--- src/rtl/hub75_pkg.sv ---
// Shared constants and types for the HUB75 panel-side receiver.
package hub75_pkg;

  localparam int COLS_DEF = 64;
  localparam int ROWS_DEF = 16;

  localparam int PIX_R = 2;
  localparam int PIX_G = 1;
  localparam int PIX_B = 0;

  localparam int CNT_W = 7;

  // Synchronized data vector layout: {D,C,B,A, R0,G0,B0, R1,G1,B1, OE}
  localparam int BUS_W    = 11;
  localparam int BUS_OE   = 0;
  localparam int BUS_BOT  = 1;
  localparam int BUS_TOP  = 4;
  localparam int BUS_ADDR = 7;

  typedef enum logic {
    ST_IDLE = 1'b0,
    ST_RUN  = 1'b1
  } rx_state_t;

  function automatic int bmp_w(input int cols);
    return 3 * cols;
  endfunction

endpackage

--- src/rtl/hub75_in_sync.sv ---
// Multi-flop synchronizer for the bus data plus the two strobes, with
// registered rising-edge pulses kept aligned to the data they qualify.
module hub75_in_sync #(
  parameter int N      = 11,
  parameter int STAGES = 2
) (
  input  logic         clk,
  input  logic         rst,
  input  logic [N-1:0] data,
  input  logic [1:0]   strobe,
  output logic [N-1:0] data_q,
  output logic [1:0]   rise
);

  logic [N+1:0] stg [STAGES];
  logic [1:0]   strobe_prev;

  always_ff @(posedge clk or negedge rst) begin
    if (!rst) begin
      for (int i = 0; i < STAGES; i++) stg[i] <= '0;
      strobe_prev <= '0;
      data_q      <= '0;
      rise        <= '0;
    end else begin
      stg[0] <= {strobe, data};
      for (int i = 1; i < STAGES; i++) stg[i] <= stg[i-1];
      // edge detect stage: data is registered with its pulse so both stay aligned
      strobe_prev <= stg[STAGES-1][N+1:N];
      data_q      <= stg[STAGES-1][N-1:0];
      rise        <= stg[STAGES-1][N+1:N] & ~strobe_prev;
    end
  end

endmodule

--- src/rtl/hub75_rx.sv ---
// HUB75 panel-side receiver: shifts in one scan row for both halves and
// publishes it on each LAT rise together with protocol-check flags.
module hub75_rx
  import hub75_pkg::*;
#(
  parameter int COLS        = COLS_DEF,
  parameter int ROWS        = ROWS_DEF,
  parameter int SYNC_STAGES = 2
) (
  input  logic                     clk,
  input  logic                     rst,
  input  logic                     A,
  input  logic                     B,
  input  logic                     C,
  input  logic                     D,
  input  logic                     R0,
  input  logic                     G0,
  input  logic                     B0,
  input  logic                     R1,
  input  logic                     G1,
  input  logic                     B1,
  input  logic                     SCLK,
  input  logic                     LAT,
  input  logic                     OE,
  output logic                     row_valid,
  output logic [3:0]               row_addr,
  output logic [bmp_w(COLS)-1:0]   row_top,
  output logic [bmp_w(COLS)-1:0]   row_bot,
  output logic                     len_err,
  output logic                     seq_err,
  output logic                     blank_err,
  output logic                     frame_done,
  output logic [15:0]              frame_cnt
);

  localparam int                BW       = bmp_w(COLS);
  localparam logic [3:0]        LAST_ROW = 4'(ROWS - 1);
  localparam logic [CNT_W-1:0]  CNT_MAX  = {CNT_W{1'b1}};
  localparam logic [CNT_W-1:0]  CNT_ROW  = CNT_W'(COLS);

  logic [BUS_W-1:0] bus_raw;
  logic [BUS_W-1:0] bus_q;
  logic [1:0]       rise;
  logic             sclk_rise;
  logic             lat_rise;

  assign bus_raw = {D, C, B, A, R0, G0, B0, R1, G1, B1, OE};

  hub75_in_sync #(
    .N      (BUS_W),
    .STAGES (SYNC_STAGES)
  ) u_sync (
    .clk    (clk),
    .rst    (rst),
    .data   (bus_raw),
    .strobe ({SCLK, LAT}),
    .data_q (bus_q),
    .rise   (rise)
  );

  assign sclk_rise = rise[1];
  assign lat_rise  = rise[0];

  logic [2:0] top_pix;
  logic [2:0] bot_pix;
  logic [3:0] addr_in;
  logic       oe_q;

  assign top_pix = bus_q[BUS_TOP +: 3];
  assign bot_pix = bus_q[BUS_BOT +: 3];
  assign addr_in = bus_q[BUS_ADDR +: 4];
  assign oe_q    = bus_q[BUS_OE];

  rx_state_t state_q;
  rx_state_t state_d;
  logic      have_prev;

  always_ff @(posedge clk or negedge rst) begin
    if (!rst) state_q <= ST_IDLE;
    else      state_q <= state_d;
  end

  always_comb begin
    state_d = state_q;
    case (state_q)
      ST_IDLE: if (lat_rise) state_d = ST_RUN;
      ST_RUN:  state_d = ST_RUN;
      default: state_d = ST_IDLE;
    endcase
  end

  always_comb begin
    have_prev = 1'b0;
    if (state_q == ST_RUN) have_prev = 1'b1;
  end

  logic [BW-1:0]    top_sr;
  logic [BW-1:0]    bot_sr;
  logic [CNT_W-1:0] bit_cnt;
  logic [3:0]       prev_addr;

  logic [BW-1:0]    top_shift;
  logic [BW-1:0]    bot_shift;
  logic [BW-1:0]    top_row;
  logic [BW-1:0]    bot_row;
  logic [CNT_W-1:0] cnt_inc;
  logic [CNT_W-1:0] cnt_row;
  logic [3:0]       next_addr;

  // A shift coinciding with a latch lands in the row being published.
  always_comb begin
    top_shift = {top_sr[BW-4:0], top_pix};
    bot_shift = {bot_sr[BW-4:0], bot_pix};
    cnt_inc   = (bit_cnt == CNT_MAX) ? bit_cnt : bit_cnt + 1'b1;
    top_row   = sclk_rise ? top_shift : top_sr;
    bot_row   = sclk_rise ? bot_shift : bot_sr;
    cnt_row   = sclk_rise ? cnt_inc : bit_cnt;
    next_addr = (prev_addr == LAST_ROW) ? 4'd0 : prev_addr + 4'd1;
  end

  always_ff @(posedge clk or negedge rst) begin
    if (!rst) begin
      top_sr    <= '0;
      bot_sr    <= '0;
      bit_cnt   <= '0;
      prev_addr <= '0;
    end else begin
      if (sclk_rise) begin
        top_sr <= top_shift;
        bot_sr <= bot_shift;
      end
      if (lat_rise)       bit_cnt <= '0;
      else if (sclk_rise) bit_cnt <= cnt_inc;
      if (lat_rise)       prev_addr <= addr_in;
    end
  end

  // publish stage
  always_ff @(posedge clk or negedge rst) begin
    if (!rst) begin
      row_valid  <= 1'b0;
      len_err    <= 1'b0;
      seq_err    <= 1'b0;
      blank_err  <= 1'b0;
      frame_done <= 1'b0;
      row_addr   <= '0;
      row_top    <= '0;
      row_bot    <= '0;
      frame_cnt  <= '0;
    end else begin
      row_valid  <= lat_rise;
      len_err    <= lat_rise && (cnt_row != CNT_ROW);
      seq_err    <= lat_rise && have_prev && (addr_in != next_addr);
      blank_err  <= lat_rise && !oe_q;
      frame_done <= lat_rise && (addr_in == LAST_ROW);
      if (lat_rise) begin
        row_addr <= addr_in;
        row_top  <= top_row;
        row_bot  <= bot_row;
        if (addr_in == LAST_ROW) frame_cnt <= frame_cnt + 16'd1;
      end
    end
  end

endmodule

--- config.mk ---
export PLATFORM = ihp-sg13g2
export DESIGN_NAME = hub75_rx
export DESIGN_NICKNAME = d
export VERILOG_FILES = /design/src/rtl/hub75_pkg.sv /design/src/rtl/hub75_in_sync.sv /design/src/rtl/hub75_rx.sv
export SDC_FILE = /design/constraint.sdc
export NUM_CORES = 1
export LEC_CHECK = 0
export BUFFER_PORTS_ARGS = -buffer_cell sg13g2_buf_2
export CORE_MARGIN = 20
export CORE_UTILIZATION = 45
export DETAILED_ROUTE_END_ITERATION = 8
export PLACE_DENSITY = 0.67
export SYNTH_ARGS = -nofsm -noshare
export SYNTH_HDL_FRONTEND = slang
export SYNTH_SLANG_ARGS = --single-unit
export TNS_END_PERCENT = 5
--- constraint.sdc ---
create_clock -name clk -period 1.9 [get_ports clk]
set_input_delay 0.38 -clock clk [delete_from_list [all_inputs] [get_ports clk]]
set_output_delay 0.38 -clock clk [all_outputs]
set_load 0.005 [all_outputs]
==> impl_metrics.ini, run 1 <==
[yosys]
seq_area_frac_synth_pct = 72.1
synth_flop_cell = dfrbpq_1
synth_area_mm2 = 0.0572
synthDominantCellAreaShare_pct = 72.1
yosysTopAreaCell = dfrbpq_1
synth-warning-count = 1
ys_ff_latch = 842
syn_inst = 1814
netlist_top_cells_area = dfrbpq_1, mux2_1, buf_2
syn-mean-instance-area_um2 = 31.5
ys_types = 26
synthesis.nets = 1829

[final_layout]
final_cell_mix = dfrbpq_1, mux2_1, buf_2, buf_1, buf_16
diodes = 0
nNetsFinal = 2588
syn_to_final_growth_pct = 20.0
nFillCells = 5989
final_layout_size_suffix_gt1_share_pct = 24.6
final_common_cell = dfrbpq_1

[status]
status = finished, violations left
violations = max-fanout violations

[critical_path]
crit_fanout = 8
timing.critical_path.mode_cell = nand4_1
arrival_ns = 1.67
crit_chain = nand4_1 -> nor4_2 -> nand4_1 -> xnor2_1
path_class = flop to flop
cp-end-kind = flop
crit_buf_inv = 0
required_ns = 2.13
path_depth = 4
reg2reg_depth = 4
cp_slowest_cell = nor4_2
crit_family = simple AND/OR/NAND/NOR gates
startpoint_type = flop
slowest_delay_ns = 0.45

[die]
tap_cells = 0
dieArea_mm2 = 0.157
die_h_um = 397
io_pins = 424
initial_core_util_pct = 45.7
core_area_mm2 = 0.125
num_rows = 93
dieWidth_um = 397

[drt]
drc = 0
totalWireLength_um = 101000
drt_iter0_drc = 539
via_per_inst = 6.42
drtAntennaViolNets = 0
drt-pass1-iter-count = 4
vias = 16539
avgRoutedWirePerCell_um = 39.0

[pwr]
report.power.total_w = 0.0450
peakVddDrop_mv = 10.1
powerDensity_mw_per_mm2 = 655
cellLeakagePower_nw = 4120

[timing]
hold_viol_final = 0
drv_fanout = 1
maxSlewHeadroom_pct = 82.7
slew_violations = 0
max_freq_mhz = 691
finClkSkew_ns = 0.0354
setup_viol = 0
tns_ns = 0
worst_pin_slew_ns = 0.435
worst_slack_ns = 0.453
post-route-min-period_ns = 1.45
final.period_utilization_pct = 76.2
rsz0062_at_grt = no

[clocking]
clock_latency_ns = 0.37
cts_buffers = 123
cts.sink_count = 842
cts_tree = done
path_clk_slew_ns = 0.02
cts_buffer_depth = 3
cts-root-buf = buf_16
cts-htree-levels = 4

[placed_design]
dp_hpwl_um = 78400
gp_congestion = 0.581
pre_cts_ws_ns = 0.347
port_buffers = 423

[global_route]
grt.overflow.total = 0
grtUsageTotal_pct = 8.17
antenna_found_initial = 0
grt_pass1_wl_um = 150000
grt_pass1_vias = 18997
grt_max_degree = 17

[min_path]
hold_depth = 1
hold_class = input pin to flop

[run]
maxCapViolCount = 0
[worst reg2reg max path, delay by kind of cell (launching register included)]
family	cells	stage delay [ns]
AND/OR/NAND/NOR	3	0.99
XOR/XNOR	1	0.12
flip-flops	1	0.21
[registers in the layout (all words and copies together) (netlist names)]
signal              flops
row_addr                4
row_valid               1
u_sync.strobe_prev      2
state_q                 1
row_bot               192
frame_done              1
u_sync.rise             2
u_sync.data_q          11
row_top               192
top_sr                192
bot_sr                192
blank_err               1
frame_cnt              16
bit_cnt                 7
len_err                 1
seq_err                 1
u_sync.stg             26
[power by group]
group | internal (W) | switching [W]
Combinational | 0.00167 | 0.00124
Sequential | 0.0264 | 0.000747
Clock | 0.00991 | 0.00499
Total | 0.0380 | 0.00698
[cell usage after synthesis, types with 6 or more instances]
cell type	n
mux2_1	771
xnor2_1	13
nand4_1	7
nand2_1	9
a21oi_1	6
dfrbpq_1	842
o21ai_1	8
buf_1	22
nand3_1	10
nor2_1	6
buf_2	78
and2_1	6
[cell families (layout without fill, tap and decap cells)]
logic type,Yosys count,in the layout,share of synthesized area [%]
buf+inv,110,874,1.77
compound gates,15,15,0.244
flops,842,842,72.1
xor+xnor,18,18,0.457
simple gates,57,57,0.954
mux,772,772,24.5
[metrics by stage]
step / utilization (%) / instance area [um2] / cells / hold slack [ns]
after floorplan: - / 57200 / 1814 / 0.184
after global placement: 50.1 / 62700 / 2442 / 0.184
after detailed placement: 50.1 / 62700 / 2445 / 0.184
after CTS: 54.8 / 68600 / 2575 / 0.0403
after global routing: 54.9 / 68700 / 2578 / 0.00903
final: 54.9 / 68700 / 2578 / 0.125
[final cells by class]
type                       instances  area, um2  area share [%]
multi-input combinational        862      15000            21.8
clock buffer                     130       5900            8.59
sequential                       842      41200            60.1
inverter                           5       27.2          0.0396
timing repair buffer             739       6550            9.54
[worst paths after layout]
check | from | end | slack [ns]
max reg2reg | u_sync.data_q[10]$_DFF_PN0_ | frame_cnt[15]$_DFFE_PN0P_ | 0.45
min in group asynchronous | rst | row_bot[29]$_DFFE_PN0P_ | 0.49
min | R1 | u_sync.stg[16]$_DFF_PN0_ | 0.13
max | u_sync.data_q[10]$_DFF_PN0_ | frame_cnt[15]$_DFFE_PN0P_ | 0.45
max in group asynchronous | rst | row_bot[131]$_DFFE_PN0P_ | 0.74
min reg2reg | u_sync.stg[16]$_DFF_PN0_ | u_sync.stg[3]$_DFF_PN0_ | 0.19
[per-layer routing]
metal,wire [um],track usage (%),up-vias
Metal1,-,-,8666
Metal4,576,0.0265,0
Metal5,0,0,-
Metal3,47800,14.1,63
Metal2,52300,19.0,7810
[repair_timing]
item                                   CTS  global route
endpoints found under the hold margin    0             3
setup buffers                            0             0
gates resized for setup                  0             0
hold buffers                             0             3
No activity file was read; power rests on OpenSTA's default activity.
==> run 2: changes to the inputs <==
--- a/config.mk
+++ b/config.mk
@@ -9,7 +9,7 @@
 export CORE_MARGIN = 20
 export CORE_UTILIZATION = 45
 export DETAILED_ROUTE_END_ITERATION = 8
-export PLACE_DENSITY = 0.67
+export PLACE_DENSITY = 0.7
 export SYNTH_ARGS = -nofsm -noshare
 export SYNTH_HDL_FRONTEND = slang
 export SYNTH_SLANG_ARGS = --single-unit
==> constraint.sdc (replaced) <==
create_clock -name clk -period 1.3 [get_ports clk]
set_input_delay 0.26 -clock clk [delete_from_list [all_inputs] [get_ports clk]]
set_output_delay 0.26 -clock clk [all_outputs]
set_load 0.005 [all_outputs]
==> impl_metrics.ini, run 2 (synthesis gave the netlist of run 1 again) <==
[timing]
worst_slack_ns = 0.0845
post-route-min-period_ns = 1.22
max_freq_mhz = 823
finClkSkew_ns = 0.0141
maxSlewHeadroom_pct = 88.8
slew_violations = 0
setup_viol = 0
worst_pin_slew_ns = 0.281
rsz0062_at_grt = yes
hold_viol_final = 0
drv_fanout = 1
final.period_utilization_pct = 93.5
whs_ns = 0.189

[pwr]
cellLeakagePower_nw = 4100
powerDensity_mw_per_mm2 = 950
report.power.total_w = 0.0660
peakVddDrop_mv = 15.2

[min_path]
hold_depth = 0
hold_start = u_sync.stg[8]$_DFF_PN0_
holdPathEnd = u_sync.data_q[8]$_DFF_PN0_
hold_class = flop to flop

[critical_path]
crit_family = buffers and inverters
crit_chain = buf_8 -> buf_2 -> buf_2 -> buf_1 -> mux2_1
crit_buf_inv = 4
crit_fanout = 8
timing.critical_path.mode_cell = buf_2
arrival_ns = 1.44
cp_slowest_cell = dfrbpq_1
path_class = flop to flop
cp-end-kind = flop
rr_endpoint = row_bot[95]$_DFFE_PN0P_
startpoint_type = flop
slowest_delay_ns = 0.24
r2r-start = u_sync.rise[0]$_DFF_PN0_
reg2reg_depth = 5
required_ns = 1.53
reg2reg_slack_ns = 0.08

[global_route]
use_metal4_pct = 0
grt.overflow.total = 0
antenna_found_initial = 0
grt_pass1_wl_um = 153000
grt_pass1_vias = 19355
metal2_usage_pct = 19.3
grt.busiest_layer = Metal2
grtUsageTotal_pct = 8.28
grt_max_degree = 17
metal3_usage_pct = 14.2

[die]
initial_core_util_pct = 45.7
tap_cells = 0
io_pins = 424
die_h_um = 397
dieWidth_um = 397
dieArea_mm2 = 0.157
core_area_mm2 = 0.125
num_rows = 93

[final_layout]
final_layout_size_suffix_gt1_share_pct = 27.2
fin_area_mm2 = 0.0695
nFillCells = 5891
final_cell_mix = dfrbpq_1, mux2_1, buf_2, buf_1, buf_16
diodes = 0
syn_to_final_growth_pct = 21.5
nNetsFinal = 2623
final_common_cell = dfrbpq_1

[drt]
drtAntennaViolNets = 0
avgRoutedWirePerCell_um = 39.1
drt_iter0_drc = 547
drc = 0
totalWireLength_um = 102000
drt-pass1-iter-count = 4
vias = 16949
via_per_inst = 6.49

[clocking]
cts_tree = done
cts-root-buf = buf_16
cts_buffers = 123
cts_buffer_depth = 3
clock_latency_ns = 0.35
cts.sink_count = 842
cts-htree-levels = 4
path_clk_slew_ns = 0.02

[run]
maxCapViolCount = 0

[placed_design]
dp_hpwl_um = 79000
gp_congestion = 0.590
port_buffers = 423
pre_cts_ws_ns = -0.220
place_area_mm2 = 0.0633

[status]
status = finished, violations left
violations = max-fanout violations
-- run 2: repair_timing --
action,CTS,global route
hold buffers,13,0
endpoints found under the hold margin,13,0
pin swaps,0,2
gates resized for setup,17,13
setup buffers,0,0
endpoints found under the setup margin,165,145
-- run 2: layer usage --
| layer | part of all wire [%] | routed length [um] | vias to the layer above |
|---|---|---|---|
| Metal3 | 47 | 48400 | 67 |
| Metal4 | 0.45 | 461 | 0 |
| Metal1 | - | - | 8740 |
| Metal5 | 0 | 0 | - |
| Metal2 | 52 | 53200 | 8142 |
-- run 2: how the worst max path moves through the flow --
stage | slack [ns] | endpoint | start | cells past startpoint
global route | -0.009 | frame_cnt[11]$_DFFE_PN0P_ | u_sync.rise[0]$_DFF_PN0_ | 5
global placement | 0.02 | frame_cnt[11]$_DFFE_PN0P_ | u_sync.rise[0]$_DFF_PN0_ | 5
finish | 0.08 | row_bot[95]$_DFFE_PN0P_ | u_sync.rise[0]$_DFF_PN0_ | 5
CTS | -0.002 | row_bot[95]$_DFFE_PN0P_ | u_sync.rise[0]$_DFF_PN0_ | 5
floorplan | 0.19 | frame_cnt[11]$_DFFE_PN0P_ | u_sync.data_q[9]$_DFF_PN0_ | 6
detailed placement | -0.22 | row_top[15]$_DFFE_PN0P_ | u_sync.rise[0]$_DFF_PN0_ | 5
-- run 2: per-stage QoR --
step,util (%),setup TNS (ns),std cells
2_1_floorplan,-,0,1814
3_3_place_gp,50.6,0,2466
3_5_place_dp,50.6,-19.18,2470
4_1_cts,55.5,-0.00160,2613
5_1_grt,55.5,-0.00866,2613
6_report,55.5,0,2613
-- run 2: area by class of cell --
cell class	instances	area (um2)	area share (%)
timing repair buffer	774	7370	10.6
clock buffer	130	5900	8.48
multi-input combinational	862	15000	21.5
inverter	5	27.2	0.0392
sequential	842	41300	59.4
-- run 2: power by group --
group | internal (W) | switching [W]
combinational | 0.00254 | 0.00190
sequential | 0.0386 | 0.00111
clock | 0.0145 | 0.00735
==> run 3: changes to the inputs <==
--- a/config.mk
+++ b/config.mk
@@ -6,10 +6,12 @@
 export NUM_CORES = 1
 export LEC_CHECK = 0
 export BUFFER_PORTS_ARGS = -buffer_cell sg13g2_buf_2
+export CELL_PAD_IN_SITES_DETAIL_PLACEMENT = 2
+export CELL_PAD_IN_SITES_GLOBAL_PLACEMENT = 2
 export CORE_MARGIN = 20
-export CORE_UTILIZATION = 45
+export CORE_UTILIZATION = 40
 export DETAILED_ROUTE_END_ITERATION = 8
-export PLACE_DENSITY = 0.7
+export PLACE_DENSITY = 0.78
 export SYNTH_ARGS = -nofsm -noshare
 export SYNTH_HDL_FRONTEND = slang
 export SYNTH_SLANG_ARGS = --single-unit
==> impl_metrics.ini, run 3 (synthesis gave the netlist of run 1 again) <==
[pwr]
powerDensity_mw_per_mm2 = 950
peakVddDrop_mv = 14.1
seqPwrFrac_pct = 60.0
cellLeakagePower_nw = 5040
p_clk_share_pct = 33.1
combPwrFrac_pct = 6.9
internal_power_w = 0.0557
report.power.total_w = 0.0664
power.switching_w = 0.0107
switching_share_pct = 16.1

[final_layout]
syn_to_final_growth_pct = 22.0
nFillCells = 7586
fin_area_mm2 = 0.0698
final_common_cell = dfrbpq_1
final_cell_mix = dfrbpq_1, mux2_1, buf_2, buf_1, buf_16
final_layout_size_suffix_gt1_share_pct = 27.7
nNetsFinal = 2630
diodes = 0

[global_route]
grt_max_degree = 17
antenna_found_initial = 0
grt_pass1_vias = 20080
grtUsageTotal_pct = 8.40
grt_pass1_wl_um = 171000
grt.overflow.total = 0

[placed_design]
place_area_mm2 = 0.0636
port_buffers = 423
dp_hpwl_um = 86800
gp_congestion = 0.563

[drt]
avgRoutedWirePerCell_um = 44.2
drc = 0
via_per_inst = 6.66
metal3_length_um = 50100
dr_wl_metal4_um = 423
drtAntennaViolNets = 0
totalWireLength_um = 116000
drt_iter0_drc = 583
wl_metal2_um = 65300
vias = 17446
drt-pass1-iter-count = 4

[critical_path]
arrival_ns = 1.49
startpoint_type = flop
r2r-start = u_sync.rise[0]$_DFF_PN0_
crit_path_end = row_bot[101]$_DFFE_PN0P_
crit_fanout = 8
cp_slowest_cell = buf_1
path_depth = 6
crit_family = buffers and inverters
timing.critical_path.mode_cell = buf_4
crit_chain = buf_2 -> buf_8 -> buf_4 -> buf_4 -> buf_1 -> mux2_1
reg2reg_depth = 6
slowest_delay_ns = 0.23
crit_buf_inv = 5
required_ns = 1.56
path_class = flop to flop
rr_endpoint = row_bot[101]$_DFFE_PN0P_
cp-end-kind = flop
cp-startpoint = u_sync.rise[0]$_DFF_PN0_
reg2reg_slack_ns = 0.07

[die]
io_pins = 424
die_h_um = 418
core_area_mm2 = 0.141
num_rows = 99
initial_core_util_pct = 40.5
dieArea_mm2 = 0.175
dieWidth_um = 418
tap_cells = 0

[timing]
maxSlewHeadroom_pct = 89.7
tns_ns = 0
whs_ns = 0.149
final.period_utilization_pct = 94.7
finClkSkew_ns = 0.0539
rsz0062_at_grt = yes
max_freq_mhz = 812
slew_violations = 0
setup_viol = 0
post-route-min-period_ns = 1.23
hold_viol_final = 0
worst_pin_slew_ns = 0.258
drv_fanout = 1

[clocking]
clock_latency_ns = 0.39
cts_buffers = 123
cts-root-buf = buf_16
path_clk_slew_ns = 0.03
cts_tree = done
cts.sink_count = 842
cts-htree-levels = 4
cts_buffer_depth = 3

[status]
status = finished, violations left
violations = max-fanout violations

[min_path]
hold_class = flop to flop

[run]
maxCapViolCount = 0
run 3: changes by cell type in the layout (fill, tap and decap cells not counted), sizes merged:
cell,change
dlygate4sd3,+1
buf,+6
run 3: how the worst min path moves through the flow:
stage                                         from  depth (start not counted)                         end
after floorplan            u_sync.stg[0]$_DFF_PN0_                          0  u_sync.data_q[0]$_DFF_PN0_
final                      u_sync.stg[3]$_DFF_PN0_                          0  u_sync.data_q[3]$_DFF_PN0_
after detailed placement  u_sync.stg[17]$_DFF_PN0_                          0     u_sync.stg[4]$_DFF_PN0_
after global routing       u_sync.stg[3]$_DFF_PN0_                          0  u_sync.data_q[3]$_DFF_PN0_
after CTS                 u_sync.stg[25]$_DFF_PN0_                          0    u_sync.stg[12]$_DFF_PN0_
after global placement     u_sync.stg[1]$_DFF_PN0_                          0  u_sync.data_q[1]$_DFF_PN0_
run 3: final cells by class:
class / count / area, um2 / area share [%]
multi-input cells: 862 / 15000 / 21.4
clock buffers: 130 / 5900 / 8.44
repair buffers: 781 / 7690 / 11.0
inverters: 5 / 27.2 / 0.0390
flip-flops and latches: 842 / 41300 / 59.1
run 3: metal layers:
layer	vias up	GRT usage (%)	part of all wire, %
Metal5	-	0	0
Metal4	0	0	0.37
Metal3	60	13.1	43
Metal2	8611	21.2	56
Metal1	8775	-	-
run 3: power by group through the flow:
| stage | registers (W) | logic, W | clock network [W] |
|---|---|---|---|
| floorplan | 0.0395 | 0.00223 | 0 |
| global placement | 0.0400 | 0.00441 | 0 |
| detailed placement | 0.0401 | 0.00456 | 0 |
| CTS | 0.0399 | 0.00467 | 0.0222 |
| global route | 0.0400 | 0.00498 | 0.0231 |
| finish | 0.0398 | 0.00455 | 0.0220 |
run 3: per-stage QoR:
| step | instances | setup WS, ns | util [%] |
|---|---|---|---|
| 2_1_floorplan | 1814 | 0.194 | - |
| 3_3_place_gp | 2464 | 0.105 | 45.0 |
| 3_5_place_dp | 2471 | -0.427 | 45.0 |
| 4_1_cts | 2614 | 0.00144 | 49.3 |
| 5_1_grt | 2620 | -0.0316 | 49.4 |
| 6_report | 2620 | 0.0686 | 49.4 |
run 3: repair_timing:
action                                  4_1_cts  5_1_grt
hold buffers                                 13        1
setup buffers                                 0        5
endpoints found under the setup margin       57       25
gates resized for setup                       6        7
pin swaps                                     0        5
endpoints found under the hold margin        13        1
